This run uses the IHP SG13G2 PDK with a modified .lib file. The gates' delay, capacitance and power values were changed, so the results differ from those of the original IHP SG13G2. The other PDK files (.lef, .gds, wire RC) are unchanged.

**config.mk**
```make
export PLATFORM = ihp-sg13g2
export DESIGN_NAME = hdmi_mode_sequencer
export DESIGN_NICKNAME = d
export VERILOG_FILES = /design/src/rtl/hdmi_mode_sequencer.sv
export SDC_FILE = /design/constraint.sdc
export NUM_CORES = 1
export LEC_CHECK = 0
export CAP_MARGIN = 5
export CORE_AREA = 20 20 89 92
export CTS_BUF_LIST = sg13g2_buf_4
export CTS_CLUSTER_DIAMETER = 200
export DETAILED_ROUTE_END_ITERATION = 6
export DIE_AREA = 0 0 109 112
export DONT_BUFFER_PORTS = 1
export GPL_TIMING_DRIVEN = 0
export HOLD_SLACK_MARGIN = 0.15
export LIB_FILES = /design/modified/sg13g2_stdcell_typ_1p20V_25C.lib
export PLACE_DENSITY = 0.71
export SLEW_MARGIN = 20
export SYNTH_ARGS = -nofsm -noshare
export SYNTH_HDL_FRONTEND = slang
export SYNTH_SLANG_ARGS = --single-unit
```
**constraint.sdc**
```tcl
create_clock -name clk_pixel -period 1.4 [get_ports clk_pixel]
set_clock_uncertainty 0.1 [all_clocks]
set_input_delay 0 -clock clk_pixel [delete_from_list [all_inputs] [get_ports clk_pixel]]
set_output_delay 0 -clock clk_pixel [all_outputs]
set_load 0.01 [all_outputs]
```
**src/rtl/hdmi_mode_sequencer.sv**
```systemverilog
// hdmi_mode_sequencer: frame-aligned, muted NTSC/PAL mode switch with encoder reset and settle.
// Optional SETTLE watchdog enabled by defining HDMI_SEQ_WATCHDOG_EN.
module hdmi_mode_sequencer #(
  parameter int MUTE_CYCLES    = 1024,
  parameter int RESET_CYCLES   = 16,
  parameter int SETTLE_FRAMES  = 2,
  parameter int TIMEOUT_CYCLES = 2000000
) (
  input  logic        clk_pixel,
  input  logic        reset,
  input  logic        pal_request,
  input  logic [11:0] cx,
  input  logic [10:0] cy,
  output logic        pal_mode,
  output logic        hdmi_reset,
  output logic        mute,
  output logic        busy,
  output logic        frame_start,
  output logic        timeout
);
  localparam int CMAX = MUTE_CYCLES > RESET_CYCLES ? MUTE_CYCLES : RESET_CYCLES;
  localparam int CW   = CMAX > 1 ? $clog2(CMAX) : 1;
  localparam int FW   = $clog2(SETTLE_FRAMES + 1);
  typedef enum logic [2:0] {RUN, WAIT_FRAME, MUTE, HOLD_RESET, SETTLE} state_t;
  state_t state, state_n;
  logic [CW-1:0] cnt, cnt_n;
  logic [FW-1:0] frames, frames_n;
  logic fs_raw, fs_raw_q, pal_mode_n, timeout_n, wd_exp;
  if (MUTE_CYCLES < 1 || RESET_CYCLES < 1 || SETTLE_FRAMES < 1 || TIMEOUT_CYCLES < 1)
    $error("hdmi_mode_sequencer: all cycle/frame parameters must be >= 1");
  assign fs_raw = cx == '0 && cy == '0;
`ifdef HDMI_SEQ_WATCHDOG_EN
  localparam int TW = TIMEOUT_CYCLES > 1 ? $clog2(TIMEOUT_CYCLES) : 1;
  logic [TW-1:0] wd, wd_n;
  assign wd_exp = wd == TW'(TIMEOUT_CYCLES - 1);
  // Runs only while staying in SETTLE, so every SETTLE entry starts from zero.
  assign wd_n = (state == SETTLE && state_n == SETTLE) ? wd + 1'b1 : '0;
  always_ff @(posedge clk_pixel) wd <= reset ? '0 : wd_n;
`else
  assign wd_exp = 1'b0;
`endif
  always_comb begin
    state_n    = state;
    cnt_n      = cnt;
    frames_n   = frames;
    pal_mode_n = pal_mode;
    timeout_n  = 1'b0;
    case (state)
      RUN: state_n = pal_request != pal_mode ? WAIT_FRAME : RUN;
      WAIT_FRAME:
        if (pal_request == pal_mode) state_n = RUN;
        else if (frame_start) begin
          state_n = MUTE;
          cnt_n   = CW'(MUTE_CYCLES - 1);
        end
      MUTE:
        if (cnt == '0) begin
          state_n    = HOLD_RESET;
          pal_mode_n = pal_request;
          cnt_n      = CW'(RESET_CYCLES - 1);
        end else cnt_n = cnt - 1'b1;
      HOLD_RESET:
        if (cnt == '0) begin
          state_n  = SETTLE;
          frames_n = '0;
        end else cnt_n = cnt - 1'b1;
      SETTLE: begin
        frames_n = frame_start ? frames + 1'b1 : frames;
        if (frame_start && frames == FW'(SETTLE_FRAMES - 1)) state_n = RUN;
        else if (wd_exp) begin
          state_n   = RUN;
          timeout_n = 1'b1;
        end
      end
      default: state_n = HOLD_RESET;
    endcase
  end
  // Outputs are registered from the next state so they line up with the state register.
  always_ff @(posedge clk_pixel) begin
    if (reset) begin
      state       <= HOLD_RESET;
      cnt         <= CW'(RESET_CYCLES - 1);
      frames      <= '0;
      pal_mode    <= 1'b0;
      fs_raw_q    <= 1'b0;
      frame_start <= 1'b0;
      timeout     <= 1'b0;
      hdmi_reset  <= 1'b1;
      mute        <= 1'b1;
      busy        <= 1'b1;
    end else begin
      state       <= state_n;
      cnt         <= cnt_n;
      frames      <= frames_n;
      pal_mode    <= pal_mode_n;
      fs_raw_q    <= fs_raw;
      frame_start <= fs_raw && !fs_raw_q;
      timeout     <= timeout_n;
      hdmi_reset  <= state_n == HOLD_RESET;
      mute        <= state_n inside {MUTE, HOLD_RESET, SETTLE};
      busy        <= state_n != RUN;
    end
  end
endmodule

```
**ihp-sg13g2_excerpts/config.mk**
```make
# Excerpt of ihp-sg13g2/config.mk
# A value set with ?= is a default, which the design's own settings replace.
export DONT_USE_CELLS += \
sg13g2_lgcp_1 \
sg13g2_sighold \
sg13g2_slgcp_1 \
sg13g2_dfrbp_2
export IO_PLACER_V ?= Metal2
export IO_PLACER_H ?= Metal3
export MIN_ROUTING_LAYER    ?= Metal2
export MAX_ROUTING_LAYER    ?= Metal5
```
**ihp-sg13g2_excerpts/tech.lef**
```lef
# Excerpt of ihp-sg13g2/lef/sg13g2_tech.lef
LAYER Metal1
  TYPE ROUTING ;
  DIRECTION HORIZONTAL ;
  PITCH 0.42 ;
  WIDTH 0.16 ;
END Metal1
LAYER Metal2
  TYPE ROUTING ;
  DIRECTION VERTICAL ;
  PITCH 0.48 ;
  WIDTH 0.20 ;
END Metal2
LAYER Metal3
  TYPE ROUTING ;
  DIRECTION HORIZONTAL ;
  PITCH 0.42 ;
  WIDTH 0.20 ;
END Metal3
LAYER Metal4
  TYPE ROUTING ;
  DIRECTION VERTICAL ;
  PITCH 0.48 ;
  WIDTH 0.20 ;
END Metal4
LAYER Metal5
  TYPE ROUTING ;
  DIRECTION HORIZONTAL ;
  PITCH 0.42 ;
  WIDTH 0.20 ;
END Metal5
# Excerpt of ihp-sg13g2/lef/sg13g2_stdcell.lef
SITE CoreSite
  CLASS CORE ;
  SIZE 0.48 BY 3.78 ;
END CoreSite
```
**ihp-sg13g2_excerpts/setRC.tcl**
```tcl
# Excerpt of ihp-sg13g2/setRC.tcl
# kohm/um and pF/um, for estimates until the routed wires are extracted.
set_layer_rc -layer Metal2 -resistance 2.53519E-03 -capacitance 1.69121E-04
set_layer_rc -layer Metal3 -resistance 1.54329E-03 -capacitance 1.82832E-04
set_layer_rc -layer Metal4 -resistance 6.31424E-04 -capacitance 1.66454E-04
set_layer_rc -layer Metal5 -resistance 6.84051E-04 -capacitance 8.57431E-05
set_wire_rc -signal -resistance 2.07259E-03 -capacitance 1.73072E-04
set_wire_rc -clock -resistance 2.48603E-03 -capacitance 1.44812E-04
```
**ihp-sg13g2_excerpts/modified/cells.lib**
```liberty
/* Modified .lib (not the original IHP SG13G2 values) */
/* Excerpt of the modified library that the flow read. It holds, for a selection of cell families,
   the type with the most total area after synthesis (run 1). It also covers part of the worst setup
   path after layout (run 1). Some of that path's arcs have their delay table, with only the index
   points near the path's slews and loads. Where several tables fit an arc's edges, the slowest sets
   its delay; tables that set no delay on this path are left out. The other tables are samples, cut
   to their first index points. Other cells, attributes and tables are omitted. */
/* /design/modified/sg13g2_stdcell_typ_1p20V_25C.lib (modified) */
library (sg13g2_stdcell_typ_1p20V_25C) {
  delay_model : table_lookup;
  capacitive_load_unit (1,pf);
  leakage_power_unit : "1pW";
  time_unit : "1ns";
  voltage_unit : "1V";
  nom_voltage : 1.2;
  power_lut_template (POWER_7x7ds1) {
    variable_1 : input_transition_time;
    variable_2 : total_output_net_capacitance;
  }
  lu_table_template (TIMING_DELAY_7x7ds1) {
    variable_1 : input_net_transition;
    variable_2 : total_output_net_capacitance;
  }
  power_lut_template (passive_POWER_7x1ds1) {
    variable_1 : input_transition_time;
  }
  cell (sg13g2_a21oi_1) {
    area : 9.072;
    cell_leakage_power : 67.5414;
    pin (Y) {
      direction : "output";
      function : "!((A1*A2)+B1)";
      max_capacitance : 0.3;
    }
    pin (A1) {
      direction : "input";
      capacitance : 0.00256183;
    }
    pin (A2) {
      direction : "input";
      capacitance : 0.00259207;
    }
    pin (B1) {
      direction : "input";
      capacitance : 0.00244655;
    }
  }
  cell (sg13g2_a22oi_1) {
    area : 10.8486;
    pin (Y) {
      direction : "output";
      function : "!((A1*A2)+(B1*B2))";
      max_capacitance : 0.3;
      timing () {
        related_pin : "B2";
        timing_sense : negative_unate;
        timing_type : combinational;
        when : "(A1 * !A2)";
        cell_rise (TIMING_DELAY_7x7ds1) {
          index_1 ("0.0186, 0.0966");
          index_2 ("0.001, 0.0234");
          values ( \
            "0.0586522, 0.21755", \
            "0.092062, 0.259984" \
          );
        }
      }
    }
    pin (A1) {
      direction : "input";
      capacitance : 0.00263807;
    }
    pin (A2) {
      direction : "input";
      capacitance : 0.00263134;
    }
    pin (B1) {
      direction : "input";
      capacitance : 0.00258219;
    }
    pin (B2) {
      direction : "input";
      capacitance : 0.00256308;
    }
  }
  cell (sg13g2_and2_1) {
    area : 9.072;
    cell_leakage_power : 70.1811;
    pin (X) {
      direction : "output";
      function : "(A*B)";
      max_capacitance : 0.3;
      timing () {
        related_pin : "A";
        timing_sense : positive_unate;
        timing_type : combinational;
        cell_rise (TIMING_DELAY_7x7ds1) {
          index_1 ("0.0186, 0.0966, 0.174");
          index_2 ("0.001, 0.0234");
          values ( \
            "0.0616567, 0.125626", \
            "0.0915931, 0.156468", \
            "0.111238, 0.176881" \
          );
        }
      }
    }
    pin (A) {
      direction : "input";
      capacitance : 0.00246628;
    }
    pin (B) {
      direction : "input";
      capacitance : 0.00246004;
    }
  }
  cell (sg13g2_buf_2) {
    area : 9.072;
    cell_leakage_power : 128.897;
    pin (X) {
      direction : "output";
      function : "A";
      max_capacitance : 0.6;
    }
    pin (A) {
      direction : "input";
      capacitance : 0.0028288;
    }
  }
  cell (sg13g2_buf_8) {
    area : 23.5872;
    pin (X) {
      direction : "output";
      function : "A";
      max_capacitance : 2.4;
      timing () {
        related_pin : "A";
        timing_sense : positive_unate;
        timing_type : combinational;
        cell_fall (TIMING_DELAY_7x7ds1) {
          index_1 ("0.0186, 0.0966, 0.174");
          index_2 ("0.001, 0.1872");
          values ( \
            "0.0838443, 0.171017", \
            "0.133263, 0.222045", \
            "0.166166, 0.257826" \
          );
        }
      }
    }
    pin (A) {
      direction : "input";
      capacitance : 0.00925104;
    }
  }
  cell (sg13g2_dfrbpq_1) {
    area : 48.9888;
    cell_leakage_power : 306.31;
    pin (Q) {
      direction : "output";
      function : "IQ";
      max_capacitance : 0.3;
    }
    pin (CLK) {
      direction : "input";
      capacitance : 0.00249271;
      internal_power () {
        rise_power (passive_POWER_7x1ds1) {
          index_1 ("0.0186, 0.0966");
          values ( \
            "0.00905838, 0.00874161" \
          );
        }
      }
    }
    pin (D) {
      direction : "input";
      capacitance : 0.00127766;
    }
    pin (RESET_B) {
      direction : "input";
      capacitance : 0.00457799;
    }
    ff (IQ,IQN) {
      clear : "RESET_B'";
      clocked_on : "CLK";
      next_state : "D";
    }
  }
  cell (sg13g2_dfrbpq_2) {
    area : 50.8032;
    pin (Q) {
      direction : "output";
      function : "IQ";
      max_capacitance : 0.6;
      timing () {
        related_pin : "CLK";
        timing_sense : non_unate;
        timing_type : rising_edge;
        cell_fall (TIMING_DELAY_7x7ds1) {
          index_1 ("0.0186, 0.0966, 0.174");
          index_2 ("0.001, 0.0468");
          values ( \
            "0.161792, 0.222294", \
            "0.198242, 0.258674", \
            "0.222797, 0.283224" \
          );
        }
      }
    }
    pin (CLK) {
      direction : "input";
      capacitance : 0.00250115;
    }
    pin (D) {
      direction : "input";
      capacitance : 0.00128095;
    }
    pin (RESET_B) {
      direction : "input";
      capacitance : 0.00461765;
    }
    ff (IQ,IQN) {
      clear : "RESET_B'";
      clocked_on : "CLK";
      next_state : "D";
    }
  }
  cell (sg13g2_inv_1) {
    area : 5.4432;
    cell_leakage_power : 52.2927;
    pin (Y) {
      direction : "output";
      function : "!(A)";
      max_capacitance : 0.3;
      timing () {
        related_pin : "A";
        timing_sense : negative_unate;
        timing_type : combinational;
        cell_rise (TIMING_DELAY_7x7ds1) {
          index_1 ("0.0186, 0.0966, 0.174");
          index_2 ("0.001, 0.0234, 0.039");
          values ( \
            "0.0172743, 0.0713134, 0.107635", \
            "0.0334601, 0.106998, 0.144767", \
            "0.0415458, 0.135265, 0.177439" \
          );
        }
      }
    }
    pin (A) {
      direction : "input";
      capacitance : 0.00229396;
    }
  }
  cell (sg13g2_mux2_1) {
    area : 18.144;
    cell_leakage_power : 253.729;
    pin (X) {
      direction : "output";
      function : "(!S*A0)+(S*A1)";
      max_capacitance : 0.3;
      timing () {
        related_pin : "A0";
        timing_sense : positive_unate;
        timing_type : combinational;
        cell_rise (TIMING_DELAY_7x7ds1) {
          index_1 ("0.0186, 0.0966, 0.174");
          index_2 ("0.001, 0.0234");
          values ( \
            "0.0800954, 0.151691", \
            "0.1161, 0.188033", \
            "0.1406, 0.213439" \
          );
        }
      }
    }
    pin (A0) {
      direction : "input";
      capacitance : 0.00319763;
    }
    pin (A1) {
      direction : "input";
      capacitance : 0.0033173;
    }
    pin (S) {
      direction : "input";
      capacitance : 0.00580786;
    }
  }
  cell (sg13g2_nand4_1) {
    area : 10.8864;
    cell_leakage_power : 84.2461;
    pin (Y) {
      direction : "output";
      function : "!(A*B*C*D)";
      max_capacitance : 0.3;
      timing () {
        related_pin : "A";
        timing_sense : negative_unate;
        timing_type : combinational;
        cell_rise (TIMING_DELAY_7x7ds1) {
          index_1 ("0.0186, 0.0966");
          index_2 ("0.001, 0.0234, 0.039");
          values ( \
            "0.0329778, 0.10981, 0.162127", \
            "0.0635556, 0.162138, 0.216033" \
          );
        }
      }
      internal_power () {
        related_pin : "D";
        rise_power (POWER_7x7ds1) {
          index_1 ("0.0186, 0.0966, 0.174");
          index_2 ("0.001, 0.0234, 0.039");
          values ( \
            "0.00218882, 0.00215366, 0.00215115", \
            "0.0019992, 0.00207564, 0.00202781", \
            "0.00202042, 0.00202344, 0.00204718" \
          );
        }
      }
    }
    pin (A) {
      direction : "input";
      capacitance : 0.00235424;
    }
    pin (B) {
      direction : "input";
      capacitance : 0.00246848;
    }
    pin (C) {
      direction : "input";
      capacitance : 0.00248384;
    }
    pin (D) {
      direction : "input";
      capacitance : 0.00245946;
    }
  }
  cell (sg13g2_nor3_2) {
    area : 16.3296;
    pin (Y) {
      direction : "output";
      function : "!(A+B+C)";
      max_capacitance : 0.6;
      timing () {
        related_pin : "A";
        timing_sense : negative_unate;
        timing_type : combinational;
        cell_fall (TIMING_DELAY_7x7ds1) {
          index_1 ("0.0966, 0.174, 0.3294, 0.6408");
          index_2 ("0.001, 0.0468");
          values ( \
            "0.0690685, 0.156492", \
            "0.0907137, 0.201201", \
            "0.120528, 0.269424", \
            "0.161038, 0.369387" \
          );
        }
      }
    }
    pin (A) {
      direction : "input";
      capacitance : 0.00512612;
    }
    pin (B) {
      direction : "input";
      capacitance : 0.0051191;
    }
    pin (C) {
      direction : "input";
      capacitance : 0.00495895;
    }
  }
  cell (sg13g2_nor4_1) {
    area : 10.8864;
    cell_leakage_power : 70.8309;
    pin (Y) {
      direction : "output";
      function : "!(A+B+C+D)";
      max_capacitance : 0.3;
      internal_power () {
        related_pin : "D";
        rise_power (POWER_7x7ds1) {
          index_1 ("0.0186, 0.0966");
          index_2 ("0.001, 0.0234, 0.039");
          values ( \
            "0.00243889, 0.00264659, 0.00263867", \
            "0.00232452, 0.00249009, 0.00251085" \
          );
        }
      }
    }
    pin (A) {
      direction : "input";
      capacitance : 0.00265821;
    }
    pin (B) {
      direction : "input";
      capacitance : 0.00267267;
    }
    pin (C) {
      direction : "input";
      capacitance : 0.00264537;
    }
    pin (D) {
      direction : "input";
      capacitance : 0.00252101;
    }
  }
  cell (sg13g2_nor4_2) {
    area : 21.7728;
    pin (Y) {
      direction : "output";
      function : "!(A+B+C+D)";
      max_capacitance : 0.6;
      timing () {
        related_pin : "B";
        timing_sense : negative_unate;
        timing_type : combinational;
        cell_rise (TIMING_DELAY_7x7ds1) {
          index_1 ("0.0966, 0.174");
          index_2 ("0.001, 0.0468, 0.078");
          values ( \
            "0.160762, 0.497648, 0.723205", \
            "0.180906, 0.523553, 0.749588" \
          );
        }
      }
    }
    pin (A) {
      direction : "input";
      capacitance : 0.0051254;
    }
    pin (B) {
      direction : "input";
      capacitance : 0.00508827;
    }
    pin (C) {
      direction : "input";
      capacitance : 0.00504813;
    }
    pin (D) {
      direction : "input";
      capacitance : 0.00492523;
    }
  }
  cell (sg13g2_o21ai_1) {
    area : 9.072;
    cell_leakage_power : 87.3816;
    pin (Y) {
      direction : "output";
      function : "!((A1+A2)*B1)";
      max_capacitance : 0.3;
      timing () {
        related_pin : "A1";
        timing_sense : negative_unate;
        timing_type : combinational;
        cell_rise (TIMING_DELAY_7x7ds1) {
          index_1 ("0.0186, 0.0966");
          index_2 ("0.001, 0.0234, 0.039");
          values ( \
            "0.0768677, 0.257171, 0.380632", \
            "0.109651, 0.294437, 0.418223" \
          );
        }
      }
    }
    pin (A1) {
      direction : "input";
      capacitance : 0.00387728;
    }
    pin (A2) {
      direction : "input";
      capacitance : 0.00384169;
    }
    pin (B1) {
      direction : "input";
      capacitance : 0.00369107;
    }
  }
  cell (sg13g2_or4_1) {
    area : 14.5152;
    cell_leakage_power : 110.457;
    pin (X) {
      direction : "output";
      function : "(A+B+C+D)";
      max_capacitance : 0.3;
      timing () {
        related_pin : "A";
        timing_sense : positive_unate;
        timing_type : combinational;
        cell_fall (TIMING_DELAY_7x7ds1) {
          index_1 ("0.0186, 0.0966");
          index_2 ("0.001, 0.0234");
          values ( \
            "0.257128, 0.377143", \
            "0.293264, 0.413249" \
          );
        }
      }
    }
    pin (A) {
      direction : "input";
      capacitance : 0.00227731;
    }
    pin (B) {
      direction : "input";
      capacitance : 0.00219749;
    }
    pin (C) {
      direction : "input";
      capacitance : 0.00216866;
    }
    pin (D) {
      direction : "input";
      capacitance : 0.00209642;
    }
  }
  cell (sg13g2_tiehi) {
    area : 7.2576;
    cell_leakage_power : 34.8397;
    pin (L_HI) {
      direction : "output";
      function : "1";
    }
  }
  cell (sg13g2_xnor2_1) {
    area : 14.5152;
    cell_leakage_power : 173.343;
    pin (Y) {
      direction : "output";
      function : "!(A^B)";
      max_capacitance : 0.3;
      timing () {
        related_pin : "A";
        timing_sense : non_unate;
        timing_type : combinational;
        cell_rise (TIMING_DELAY_7x7ds1) {
          index_1 ("0.0186, 0.0966, 0.174");
          index_2 ("0.001, 0.0234");
          values ( \
            "0.041885, 0.14354", \
            "0.0630921, 0.168309", \
            "0.0762663, 0.189703" \
          );
        }
      }
    }
    pin (A) {
      direction : "input";
      capacitance : 0.00635262;
    }
    pin (B) {
      direction : "input";
      capacitance : 0.00574979;
    }
  }
}
```
# results with the modified .lib
-- Word-level counts from Yosys, hierarchy flattened
Cells that the tools add are included.
- reduce and logical (&&, ||, !) cells: 15
- add/sub/neg operators: 2
- multiplexer cells: 15
- equality and inequality tests: 15
- operators with widths (cell ; number):
    two-way mux 10 bit ; 4
    case mux 10 bit (3 select lines) ; 1
    two-way mux 3 bit ; 5
    case mux 3 bit (5 select lines) ; 1
    == test 3 x 2 -> 1 bit (second input constant) ; 4
    zero test 12 bit ; 1
    zero test 11 bit ; 1
    zero test 10 bit ; 1
    != test 2 bit (second input constant) ; 5
    subtractor 10 x 1 -> 10 bit (second input constant) ; 1
    nonzero test 3 bit ; 3
    == test 3 bit (second input constant) ; 2
    two-way mux 2 bit ; 2
    case mux 2 bit (2 select lines) ; 1
    AND reduction 4 bit ; 1
    == test 3 x 1 -> 1 bit (second input constant) ; 1
    logical AND 1 bit ; 3
    zero test 3 bit ; 1
    AND reduction 3 bit ; 1
    adder 2 x 1 -> 2 bit (second input constant) ; 1
    == test 2 x 1 -> 1 bit (second input constant) ; 1
    AND reduction 2 bit ; 1
    nonzero test 2 bit ; 1
    == test 1 bit ; 1
    other kinds (3) ; 3
- bits in registers: 21
- bits of input ports: 26

-- Depth between registers and ports, before layout
Gate-level depths: netlist (run 1).
- depth after elaboration: 6
- depth in mapped cells: 5
- depth with buffers taken out: 4

-- Worst setup path after synthesis (run 1)
No wires, ideal clock.
- path type: register to register
- from: register cnt[3]
- to: register frames[0]
- slack: 0.146 ns
- stages on the path, launching flop included: 5
- data arrival time: 1.027 ns
- path buffers: 0
- cells stage by stage: dfrbpq_1 > or4_2 > or4_1 > nand3_1 > a21oi_1
- longest elaborated chain between the ends: 3
- RTL lines (item ; RTL line ; source):
    start, declared ; 26 ; logic [CW-1:0] cnt, cnt_n;
    start signal, assigned ; 82 ; cnt <= CW'(RESET_CYCLES - 1);
    start signal, assigned ; 93 ; cnt <= cnt_n;
    zero test 10 bit ; 63 ; if (cnt == '0) begin
    != test 2 bit (no source line) ; -- ;
    AND reduction 3 bit (no source line) ; -- ;
    end signal, assigned ; 94 ; frames <= frames_n;
    end, declared ; 27 ; logic [FW-1:0] frames, frames_n;
Every way passes these cells.
A chain may end at the register's enable or synchronous reset.

-- Final worst setup path (run 1)
- from: register cnt[0]
- to: register hdmi_reset
- longest elaborated chain between the ends: 4
- elaborated cells on any way between the ends: 5
- RTL lines (item ; RTL line ; source):
    zero test 10 bit * ; 57, 63 ;
    two-way mux 3 bit (on tied branches) ; 63, 57 ;
    case mux 3 bit (5 select lines) * ; 48 ; case (state)
    == test 3 x 2 -> 1 bit * ; 99 ; hdmi_reset <= state_n == HOLD_RESET;
    end signal, assigned ; 88 ; hdmi_reset <= 1'b1;
    end signal, assigned ; 99 ;
    end, declared ; 15 ; output logic hdmi_reset,
Mark *: on every way between the ends. The rest lies on a longest branch, timed or not.

-- The excerpt's cells in the synthesized netlist (run 1)
- cells by type (cell ; number ; area (µm²)):
    dfrbpq_1 ; 21 ; 1028.8
    nor4_1 ; 11 ; 119.8
    nand4_1 ; 8 ; 87.1
    nor4_2 ; 4 ; 87.1
    a21oi_1 ; 8 ; 72.6
    o21ai_1 ; 8 ; 72.6
    or4_1 ; 3 ; 43.5
    and2_1 ; 4 ; 36.3
    xnor2_1 ; 2 ; 29.0
    inv_1 ; 4 ; 21.8
    a22oi_1 ; 2 ; 21.7
    buf_2 ; 2 ; 18.1
    mux2_1 ; 1 ; 18.1
    tiehi ; 1 ; 7.3
    other types (17) ; 67 ; 626.0
    total ; 146 ; 2289.7

-- Slew, load and delay along the final worst setup path (run 1)
Loads are pin plus wire capacitance. Wire resistance can move a delay away from a plain table lookup.
- path type: register to register
- launch clock arrival: 0.2636 ns
- arc by arc (cell ; arc ; edges ; input wire delay (ns) ; slew at the input (ns) ; fanout ; load capacitance (pF) ; arc delay (ns)):
    dfrbpq_2 ; CLK -> Q ; rise -> fall ; 0.0000 ; 0.0564 ; 2 ; 0.0160 ; 0.1991
    buf_8 ; A -> X ; fall -> fall ; 0.0001 ; 0.0362 ; 6 ; 0.0226 ; 0.1051
    or4_1 ; A -> X ; fall -> fall ; 0.0003 ; 0.0322 ; 3 ; 0.0188 ; 0.3583
    nor4_2 ; B -> Y ; fall -> rise ; 0.0004 ; 0.1315 ; 3 ; 0.0183 ; 0.2978
    nor3_2 ; A -> Y ; rise -> fall ; 0.0002 ; 0.2711 ; 3 ; 0.0112 ; 0.1394
    a22oi_1 ; B2 -> Y ; fall -> rise ; 0.0001 ; 0.0927 ; 1 ; 0.0030 ; 0.1052
- data arrival time: 1.4698 ns
- data required time: 1.4314 ns
- slack: -0.0384 ns

# results with the modified .lib
==> metrics.csv, run 1 <==
stage,metric,value,unit
global_routing,largest net degree at the start of global routing,9,
yosys,top_reg_cell synth,dfrbpq_1,
drt,routed wl Metal4,404,µm
drt,First-pass DRT Iterations,4,
drt,DR vias,1415,
global_routing,total track usage,6.400,%
drt,Via density,6.345,
sta,max-fanout violation count,0,
global_routing,Metal2 Track Usage GR,17.64,%
job,maxcap violations,0,
yosys,cell taking the most area after synthesis,dfrbpq_1,
clock_tree,CTS Root Cell,buf_4,
clock_tree,number of clock sinks,21,
placement,dpl cell area,2493,µm²
die,initial core utilization,49.03,%
hold_path,Hold Crit Class,reg2reg,
critical_path,Setup crit end,hdmi_reset,
critical_path,Crit Path Class,reg2reg,
power,PwrDens,284.2,nW/µm²
power,Leak,71.55,nW
placement,Final Wtd Congestion,0.6271,
sta,slew margin rel.,89.19,%
critical_path,Arrival @ worst endpoint,1.47,ns
drt,routed length per instance,26.66,µm
critical_path,R2R Setup Slk,-0.04,ns
sta,count of final setup violators,2,
sta,Final Max Tran Viols,0,
finish,fin cells,223,
yosys,register area share after synthesis,44.93,%
yosys,synth warn,1,
global_routing,gr ovfl total,0,
critical_path,CP required,1.43,ns
finish,NumNets Final,248,
outcome,status,finished with violations,
finish,n_diodes,0,
critical_path,R2R cell count,5,
global_routing,GRT Metal3 Usage,9.004,%
die,Tapcell Cnt,0,
critical_path,worst r2r src,cnt[0],
yosys,Synth Instances,146,
global_routing,Top Usage Layer GRT,Metal2,
sta,"Hold Violations, Final",0,
yosys,"Distinct cells, synth",31,
drt,DR DRC count,0,
die,height of the die,112,µm
die,Ports,32,
yosys,ranking of synthesized cells by area,"dfrbpq_1 (45%), nor4_1 (5.2%), nand4_1 (3.8%)",
sta,worst slew pin tran,0.2711,ns
clock_tree,clock-pin slew on the worst setup and hold paths,0.06,ns
yosys,mapped cell area,2290,µm²
drt,First DRT Iteration DRCs,116,
critical_path,Worst R2R End,hdmi_reset,
power,Peak supply drop,2441,µV
sta,final worst-path cycle share,102.7,%
clock_tree,worst-case clock buffer depth,2,
sta,minimum clock period,1.438,ns
placement,IO buf count,0,
finish,final instance area,3291,µm²
placement,Inst Count DP,174,
critical_path,Worst Setup Start Kind,register,
placement,hpwl dp,3.618,mm
drt,ANT nets after route,0,
yosys,Mean Syn Cell Area,15.68,µm²
placement,Place WS,-0.4421,ns
yosys,Yosys top cell area share,44.93,%
die,Die Width,109,µm
clock_tree,Clock Latency Late Sink,0.26,ns
critical_path,Max Fanout on Critical Path,6,
die,# rows,18,
sta,final worst slack,-0.03840,ns
drt,WL Metal2,3.124,mm
yosys,"count leader, synth",dfrbpq_1,
sta,RSZ-0062 raised after global routing,true,
global_routing,first-pass GRT wire length,8.510,mm
clock_tree,total CTS buffers,5,
global_routing,antenna violations before repair,0,
sta,f_max,695.2,MHz
global_routing,number of global-route vias before repair,1304,
die,core area,4670,µm²
critical_path,Setup crit start,cnt[0],
drt,drt total wl,5.945,mm
outcome,failing checks,setup timing,
critical_path,Crit. End Element,register,
finish,Syn-to-layout area delta,43.74,%
clock_tree,htree depth,2,
global_routing,GRT Metal4 Usage,0.2846,%
finish,share of cells above drive strength 1,16.59,%
drt,Routed Metal3 length,2.415,mm
die,Die Area,12210,µm²
yosys,synthesis-stage register bit count,21,
clock_tree,CTS tree,done,
yosys,"top cells by count, synth","dfrbpq_1 (21), nand2_1 (11), nor2_1 (11), nor4_1 (11), nor3_1 (9)",
layer usage:
layer,share of wire [%],vias up
Metal5,0,-
Metal3,41,67
Metal1,-,698
Metal2,53,650
Metal4,6.8,0
per-stage QoR:
stage               utilization [%]  hold WS (ns)  power (mW)  setup TNS (ns)
floorplan                         -       0.02327      0.6756               0
global placement              52.14       0.03106      0.6806         -0.3630
detailed placement            53.38       0.03587      0.6832          -3.199
CTS                           65.73        0.1561      0.9292               0
global route                  70.47        0.1854      0.9778         -0.6343
finish                        70.47        0.1688      0.9353        -0.05000
cell usage in the layout (no fill, tap or decap), drive strengths merged:
master	n
nand2b	6
xnor2	2
and2	4
a221oi	5
nand2	11
buf	36
nor3	9
a21oi	8
dfrbpq	21
tielo	1
nand4	8
or4	4
dlygate4sd3	23
mux2	1
and3	1
nor2	11
nand3b	1
a21o	1
tiehi	21
or2	2
nor2b	5
nand3	7
o21ai	8
nor4	15
or3	3
inv	7
a22oi	2
worst max-delay path: stages, from the launching register on:
cell	delay [ns]
dfrbpq_2	0.20
buf_8	0.11
or4_1	0.36
nor4_2	0.30
nor3_2	0.14
a22oi_1	0.11
cells by family (layout without fill, tap and decap cells):
kind of cell / Yosys count / count (layout) / share of synthesized area (%)
DFF: 21 / 21 / 44.93
muxes: 1 / 1 / 0.7924
xor gates and xnor gates: 2 / 2 / 1.268
and+or+nand+nor: 87 / 87 / 38.35
other: 2 / 22 / 0.6339
buffers and inverters: 9 / 66 / 3.011
AOI/OAI and AO/OA: 24 / 24 / 11.01
cell type report:
cell class	count	area, µm²
plain buffers	4	47.17
clock buffers	5	72.58
clock inverters	3	16.33
fillers	207	1379
inverters	4	21.77
multi-input cells	114	1228
flip-flops and latches	21	1043
tie cells	22	159.7
repair buffers	50	702.2
flip-flops by register name (all words and copies together) (netlist names):
register / flops
frames: 2
hdmi_reset: 1
cnt: 10
pal_mode: 1
state: 3
fs_raw_q: 1
frame_start: 1
busy: 1
mute: 1
repair_timing:
action / in CTS / in global routing
pin swaps: 8 / 10
setup endpoints to repair: 16 / 19
setup buffers: 8 / 11
hold buffers: 21 / 3
resized for setup: 16 / 18
cloned: 0 / 0
hold endpoints to repair: 21 / 2
report_power, final:
group,internal (mW),switching [mW]
registers,0.643,0.00556
clock network,0.0912,0.129
logic,0.0342,0.0325
worst min path at each step:
| stage | cells past startpoint | start | to |
|---|---|---|---|
| detailed placement | 2 | pal_request | pal_mode |
| global route | 1 | fs_raw_q | frame_start |
| global placement | 2 | pal_request | pal_mode |
| finish | 1 | fs_raw_q | frame_start |
| floorplan | 2 | pal_request | pal_mode |
| CTS | 1 | fs_raw_q | frame_start |
Note: power is estimated with default switching activity, not from simulation.
==> run 2: changes to the inputs <==
--- a/config.mk
+++ b/config.mk
@@ -5,12 +5,13 @@
 export SDC_FILE = /design/constraint.sdc
 export NUM_CORES = 1
 export LEC_CHECK = 0
+export ABC_AREA = 1
 export CAP_MARGIN = 5
-export CORE_AREA = 20 20 89 92
+export CORE_AREA = 20 20 88 91
 export CTS_BUF_LIST = sg13g2_buf_4
 export CTS_CLUSTER_DIAMETER = 200
 export DETAILED_ROUTE_END_ITERATION = 6
-export DIE_AREA = 0 0 109 112
+export DIE_AREA = 0 0 108 111
 export DONT_BUFFER_PORTS = 1
 export GPL_TIMING_DRIVEN = 0
 export HOLD_SLACK_MARGIN = 0.15
==> constraint.sdc (replaced) <==
create_clock -name clk_pixel -period 1.4 [get_ports clk_pixel]
set_clock_uncertainty 0.1 [all_clocks]
set_input_delay 0.07 -clock clk_pixel [delete_from_list [all_inputs] [get_ports clk_pixel]]
set_output_delay 0.07 -clock clk_pixel [all_outputs]
set_load 0.01 [all_outputs]
# results with the modified .lib
==> run 2 against run 1 <==
  * The run still ends with setup timing unresolved
  * Global-route usage down 1.1 points
  * Cell area shrank 15%
  * Synthesized area fell by 2.1%
  * Power is 37% higher
  * Synthesized cell count grew 14%
  * Clock power hardly changed
  * First-iteration DRC count fell by 20%
  * Maximum frequency is 10% lower
  * Via count is 14% lower
  * Setup slack got worse by 0.17 ns
  * Critical path depth grew 5
  * Sequential power up 19%
  * Critical path type unchanged
  * Largest power group unchanged
==> metrics.csv, run 2 <==
stage,metric,value,unit,change
outcome,status,finished with violations,,
outcome,failing checks,setup timing,,
sta,RSZ-0062 raised after global routing,true,,
die,initial core utilization,48.70,%,-0.33 points
drt,ANT nets after route,0,,unchanged
hold_path,worst hold endpoint,state[0],,
critical_path,Crit. End Element,register,,
finish,Multi-input gate area,1020,µm²,-17%
hold_path,Hold Crit Start,pal_request,,
sta,minimum clock period,1.606,ns,+0.1674 ns
finish,Syn-to-layout area delta,24.03,%,
yosys,largest family of logic cells by synthesized area,simple AND/OR/NAND/NOR gates,,
yosys,post-synthesis compound-gate area fraction,6.877,%,-4.1 points
sta,final worst-path cycle share,114.7,%,+12 points
sta,final worst slack,-0.2058,ns,-0.1674 ns
job,maxcap violations,0,,unchanged
sta,slew margin rel.,88.78,%,-0.41 points
critical_path,Worst Setup Start Kind,register,,
critical_path,Crit Path Class,reg2reg,,
yosys,post-synthesis xor/xnor area fraction,3.236,%,+2.0 points
sta,max-fanout violation count,0,,unchanged
power,Peak supply drop,5921,µV,+140%
hold_path,Hold Crit Class,in2reg,,
placement,Inst Count DP,190,,+9.2%
finish,Top Registers,"cnt x10, state x3, frames x2",,
sta,"Hold Violations, Final",0,,unchanged
global_routing,Top Usage Layer GRT,Metal2,,
power,Leak,79.44,nW,+11%
yosys,Synth Instances,166,,+14%
sta,count of final setup violators,19,,+17
critical_path,Max Fanout on Critical Path,8,,+2
finish,max reg flops,10,,unchanged
drt,DR vias,1212,,-14%
finish,post-layout util,60.40,%,-10 points
clock_tree,number of clock sinks,21,,unchanged
sta,f_max,622.7,MHz,-10%
global_routing,gr ovfl total,0,,unchanged
sta,TNS Setup,-2.811,ns,-2.761 ns
finish,Sequential Area,1032,µm²,-1.0%
clock_tree,htree depth,2,,unchanged
yosys,"count leader, synth",nand3_1,,
global_routing,Metal2 Track Usage GR,14.23,%,-3.4 points
clock_tree,total CTS buffers,5,,unchanged
global_routing,first-pass GRT wire length,7.034,mm,-17%
clock_tree,CTS tree,done,,
yosys,register area share after synthesis,45.87,%,+0.94 points
global_routing,number of global-route vias before repair,1169,,-10%
critical_path,CP required,1.44,ns,about the same
global_routing,antenna violations before repair,0,,unchanged
die,core area,4605,µm²,-1.4%
drt,routed length per instance,19.97,µm,-25%
critical_path,R2R cell count,10,,+5
global_routing,GRT Metal3 Usage,7.848,%,-1.2 points
die,height of the die,111,µm,-0.89%
yosys,cell taking the most area after synthesis,dfrbpq_1,,
placement,Final Wtd Congestion,0.6197,,-1.2%
yosys,"top cells by count, synth","nand3_1 (33), inv_1 (31), nand2_1 (24)",,
finish,most flop-heavy register,cnt,,
critical_path,R2R Setup Slk,-0.21,ns,-0.17 ns
drt,Via density,5.560,,-12%
die,Ports,32,,unchanged
drt,First DRT Iteration DRCs,93,,-20%
finish,fillers,260,,+26%
power,total power,1.279,mW,+37%
clock_tree,Clock Latency Late Sink,0.26,ns,about the same
die,Die Area,11990,µm²,-1.8%
power,PwrDens,459.9,nW/µm²,+62%
clock_tree,clock-pin slew on the worst setup and hold paths,0.06,ns,about the same
critical_path,Arrival @ worst endpoint,1.65,ns,+0.18 ns
yosys,mux cell area share after synthesis,0,%,-0.79 points
die,# rows,18,,unchanged
yosys,"Distinct cells, synth",23,,-26%
drt,DR DRC count,0,,unchanged
sta,worst slew pin tran,0.2813,ns,+0.01021 ns
die,Die Width,108,µm,-0.92%
critical_path,worst r2r src,cnt[1],,
drt,First-pass DRT Iterations,4,,unchanged
global_routing,largest net degree at the start of global routing,9,,unchanged
sta,Final Max Tran Viols,0,,unchanged
finish,NumNets Final,243,,-2.0%
clock_tree,CTS Root Cell,buf_4,,
finish,share of cells above drive strength 1,12.39,%,-4.2 points
global_routing,total track usage,5.295,%,-1.1 points
yosys,Yosys top cell area share,45.87,%,+0.94 points
finish,n_diodes,0,,unchanged
yosys,ranking of synthesized cells by area,"dfrbpq_1 (46%), nand3_1 (13%), nand2_1 (7.8%)",,
yosys,synthesis-stage register bit count,21,,unchanged
finish,"commonest cells after routing, fill and taps aside","inv_1 (33), nand3_1 (33), nand2_1 (22)",,
yosys,simple-gate portion of the synthesized area,33.74,%,-4.6 points
finish,fin cells,218,,-2.2%
yosys,Mean Syn Cell Area,13.51,µm²,-14%
drt,drt total wl,4.354,mm,-27%
clock_tree,worst-case clock buffer depth,2,,unchanged
global_routing,GRT Metal4 Usage,0.08224,%,-0.20 points
placement,Place WS,-0.4825,ns,-0.04042 ns
hold_path,hold path depth,8,,+7
yosys,synth warn,1,,unchanged
die,Tapcell Cnt,0,,unchanged
yosys,mapped cell area,2243,µm²,-2.1%
placement,IO buf count,0,,unchanged
yosys,top_reg_cell synth,dfrbpq_1,,
critical_path,Worst R2R End,cnt[9],,
placement,hpwl dp,3.283,mm,-9.3%
[run 2: changes by cell type after synthesis, sizes merged, moves of 3 or more]
| cell | change |
|---|---|
| nand4 | -5 |
| nor4 | -10 |
| xnor2 | +3 |
| nand2b | -5 |
| nor3 | -5 |
| nand3 | +26 |
| a221oi | -5 |
| inv | +27 |
| or4 | -4 |
| nand2 | +14 |
| a21oi | +6 |
| o21ai | -5 |
| nor2b | -3 |
| or3 | -3 |
[run 2: per-stage QoR]
step | hold slack, ns | area (µm²)
2_1_floorplan | 0.02523 | 2390
3_3_place_gp | 0.03479 | 2390
3_5_place_dp | 0.03499 | 2419
4_1_cts | -0.2471 | 2727
5_1_grt | 0.2302 | 2781
6_report | 0.2419 | 2781
[run 2: worst max-delay path by stage]
stage,startpoint,endpoint
floorplan,cnt[0],cnt[9]
global placement,cnt[0],cnt[9]
detailed placement,cnt[0],cnt[9]
CTS,cnt[1],cnt[9]
global route,cnt[1],busy
finish,cnt[1],cnt[9]
[run 2: layer usage]
metal   routed length, µm  vias up
Metal4                292        3
Metal3               1912       58
Metal5                 23        -
Metal1                  -      635
Metal2               2126      516
[run 2: cell families after synthesis]
kind of cell	Yosys count
AOI/OAI and AO/OA	17
other	2
and+or+nand+nor	86
xor gates and xnor gates	5
DFF	21
buffers and inverters	35
[run 2: worst max-delay path: stages (launching register included)]
cell and delay [ns]:
dfrbpq_2 0.19, nor2_2 0.07, nand4_1 0.14, buf_1 0.14, nor3_2 0.11, nand4_1 0.19, nand2_2 0.11, buf_8 0.13
buf_16 0.10, nand3_1 0.10, a21oi_2 0.09
[run 2: cell type report]
class	count	area share (%)
inverters	31	6.132
tie cells	22	5.740
multi-input cells	108	36.66
plain buffers	4	1.696
clock buffers	5	2.609
clock inverters	3	0.5871
flip-flops and latches	21	37.12
repair buffers	24	9.459
[run 2: where the power goes]
group          switching [mW]  internal (mW)
logic                   0.170          0.119
registers              0.0340          0.738
clock network           0.127         0.0912
[run 2: what timing repair did]
action / CTS / global route
pin swaps: 13 / 10
hold buffers: 4 / 1
resized for setup: 14 / 3
endpoints found under the hold margin: 13 / 6
setup buffers: 12 / 3
setup endpoints to repair: 19 / 19
==> run 3: changes to the inputs <==
--- a/config.mk
+++ b/config.mk
@@ -17,6 +17,7 @@
 export HOLD_SLACK_MARGIN = 0.15
 export LIB_FILES = /design/modified/sg13g2_stdcell_typ_1p20V_25C.lib
 export PLACE_DENSITY = 0.71
+export SKIP_LAST_GASP = 1
 export SLEW_MARGIN = 20
 export SYNTH_ARGS = -nofsm -noshare
 export SYNTH_HDL_FRONTEND = slang
# results with the modified .lib
==> run 3 against run 2 <==
  * The flow still finishes with violations (setup timing)
  * Hold slack better by 0.0032 ns
  * Register-to-register slack lost 0.02 ns
  * Die area stayed put
  * Cell area unchanged
  * Global-route usage is the same
  * First-iteration DRC count shrank 13%
  * Power rose by 0.39%
  * Maximum frequency fell by 1.1%
==> metrics.csv, run 3 (synthesis results as in run 2) <==
stage,metric,value,unit,change
sta,RSZ-0062 raised after global routing,true,,
critical_path,Worst Setup Start Kind,register,,
power,Peak supply drop,5935,µV,+0.24%
clock_tree,worst-case clock buffer depth,2,,unchanged
sta,slew margin rel.,88.74,%,about the same
placement,IO buf count,0,,unchanged
critical_path,R2R Setup Slk,-0.22,ns,-0.02 ns
drt,First DRT Iteration DRCs,81,,-13%
drt,DR vias,1239,,+2.2%
sta,Final Max Tran Viols,0,,unchanged
drt,drt total wl,4.424,mm,+1.6%
global_routing,antenna violations before repair,0,,unchanged
global_routing,Top Usage Layer GRT,Metal2,,
drt,Via density,5.683,,+2.2%
global_routing,total track usage,5.295,%,unchanged
clock_tree,htree depth,2,,unchanged
critical_path,Worst R2R End,cnt[9],,
sta,worst hold slack,0.2450,ns,+0.003153 ns
drt,DR DRC count,0,,unchanged
die,Die Width,108,µm,unchanged
global_routing,GRT Metal4 Usage,0.08224,%,unchanged
sta,TNS Setup,-3.220,ns,-0.4085 ns
finish,fin cells,218,,unchanged
sta,minimum clock period,1.624,ns,+0.01832 ns
critical_path,Crit Path Class,reg2reg,,
finish,Syn-to-layout area delta,24.03,%,unchanged
die,core area,4605,µm²,unchanged
sta,final worst-path cycle share,116.0,%,+1.3 points
sta,max-fanout violation count,0,,unchanged
global_routing,largest net degree at the start of global routing,9,,unchanged
global_routing,Metal2 Track Usage GR,14.23,%,unchanged
hold_path,Hold Crit Class,in2reg,,
critical_path,Arrival @ worst endpoint,1.67,ns,+0.02 ns
critical_path,Setup crit end,cnt[9],,
placement,hpwl dp,3.283,mm,unchanged
power,PwrDens,461.7,nW/µm²,+0.39%
power,total power,1.284,mW,+0.39%
die,# rows,18,,unchanged
die,Die Area,11990,µm²,unchanged
finish,n_diodes,0,,unchanged
sta,f_max,615.7,MHz,-1.1%
power,Leak,79.44,nW,unchanged
clock_tree,Clock Latency Late Sink,0.26,ns,about the same
finish,share of cells above drive strength 1,12.39,%,unchanged
finish,max reg flops,10,,unchanged
clock_tree,CTS Root Cell,buf_4,,
die,initial core utilization,48.70,%,unchanged
critical_path,CP required,1.44,ns,about the same
finish,most flop-heavy register,cnt,,
finish,Top Registers,"cnt x10, state x3, frames x2",,
global_routing,GRT Metal3 Usage,7.848,%,unchanged
clock_tree,total CTS buffers,5,,unchanged
die,Tapcell Cnt,0,,unchanged
sta,count of final setup violators,19,,unchanged
finish,final instance area,2781,µm²,unchanged
placement,dpl cell area,2419,µm²,unchanged
drt,First-pass DRT Iterations,4,,unchanged
global_routing,first-pass GRT wire length,7.034,mm,unchanged
critical_path,Setup crit start,cnt[1],,
finish,"commonest cells after routing, fill and taps aside","inv_1 (33), nand3_1 (33), nand2_1 (22)",,
critical_path,worst r2r src,cnt[1],,
critical_path,R2R cell count,10,,unchanged
sta,final worst slack,-0.2241,ns,-0.01832 ns
placement,Inst Count DP,190,,unchanged
sta,worst slew pin tran,0.2822,ns,+0.0009184 ns
die,Ports,32,,unchanged
job,maxcap violations,0,,unchanged
clock_tree,CTS tree,done,,
global_routing,number of global-route vias before repair,1165,,-0.34%
placement,Final Wtd Congestion,0.6197,,unchanged
placement,Place WS,-0.4825,ns,unchanged
clock_tree,number of clock sinks,21,,unchanged
outcome,status,finished with violations,,
critical_path,Max Fanout on Critical Path,8,,unchanged
critical_path,Crit. End Element,register,,
finish,NumNets Final,243,,unchanged
clock_tree,clock-pin slew on the worst setup and hold paths,0.06,ns,about the same
drt,routed length per instance,20.29,µm,+1.6%
finish,post-layout util,60.40,%,unchanged
drt,ANT nets after route,0,,unchanged
die,height of the die,111,µm,unchanged
sta,"Hold Violations, Final",0,,unchanged
outcome,failing checks,setup timing,,
global_routing,gr ovfl total,0,,unchanged
==> run 3: cell counts in the layout (fill, tap and decap cells not counted) <==
Identical to the previous run, type by type.
==> run 3: how the worst min path moves through the flow <==
stage,endpoint,slack [ns],start,cells after the start
floorplan,cnt[9],0.03,reset,1
global placement,cnt[9],0.03,reset,1
detailed placement,fs_raw_q,0.03,reset,1
CTS,frames[1],-0.25,reset,1
global route,fs_raw_q,0.23,reset,2
finish,state[0],0.25,pal_request,8
==> run 3: area by class of cell <==
class                      instances  area, µm²
inverter                          31      170.6
timing repair buffer              24      263.1
fill                             259       1823
multi-input combinational        108       1020
buffer                             4      47.17
clock buffer                       5      72.58
tie                               22      159.7
sequential                        21       1032
clock inverter                     3      16.33
==> run 3: where the power goes <==
group          switching (mW)  total, mW  internal, mW
clock                   0.128      0.219        0.0912
combinational           0.174      0.293         0.119
sequential             0.0346      0.773         0.738
total                   0.336       1.28         0.948
==> run 3: critical path, stage by stage, from the launching register on <==
cell and delay, ns:
dfrbpq_2 0.19, nor2_2 0.07, nand4_1 0.14, buf_1 0.14
nor3_2 0.11, nand4_1 0.20, nand2_2 0.12, buf_8 0.14
buf_16 0.10, nand3_1 0.10, a21oi_2 0.09
==> run 3: layer usage <==
layer   wire length, µm  vias to the layer above  part of all wire (%)
Metal1                -                      635                     -
Metal2             2201                      551                    50
Metal3             1962                       51                    44
Metal4              252                        2                   5.7
Metal5                8                        -                  0.18
==> run 3: timing repair <==
item                                   4_1_cts  5_1_grt
gates resized for setup                     13        4
endpoints found under the hold margin       13        6
hold buffers                                 4        1
pin swaps                                   12       11
setup endpoints to repair                   19       19
setup buffers                               12        3
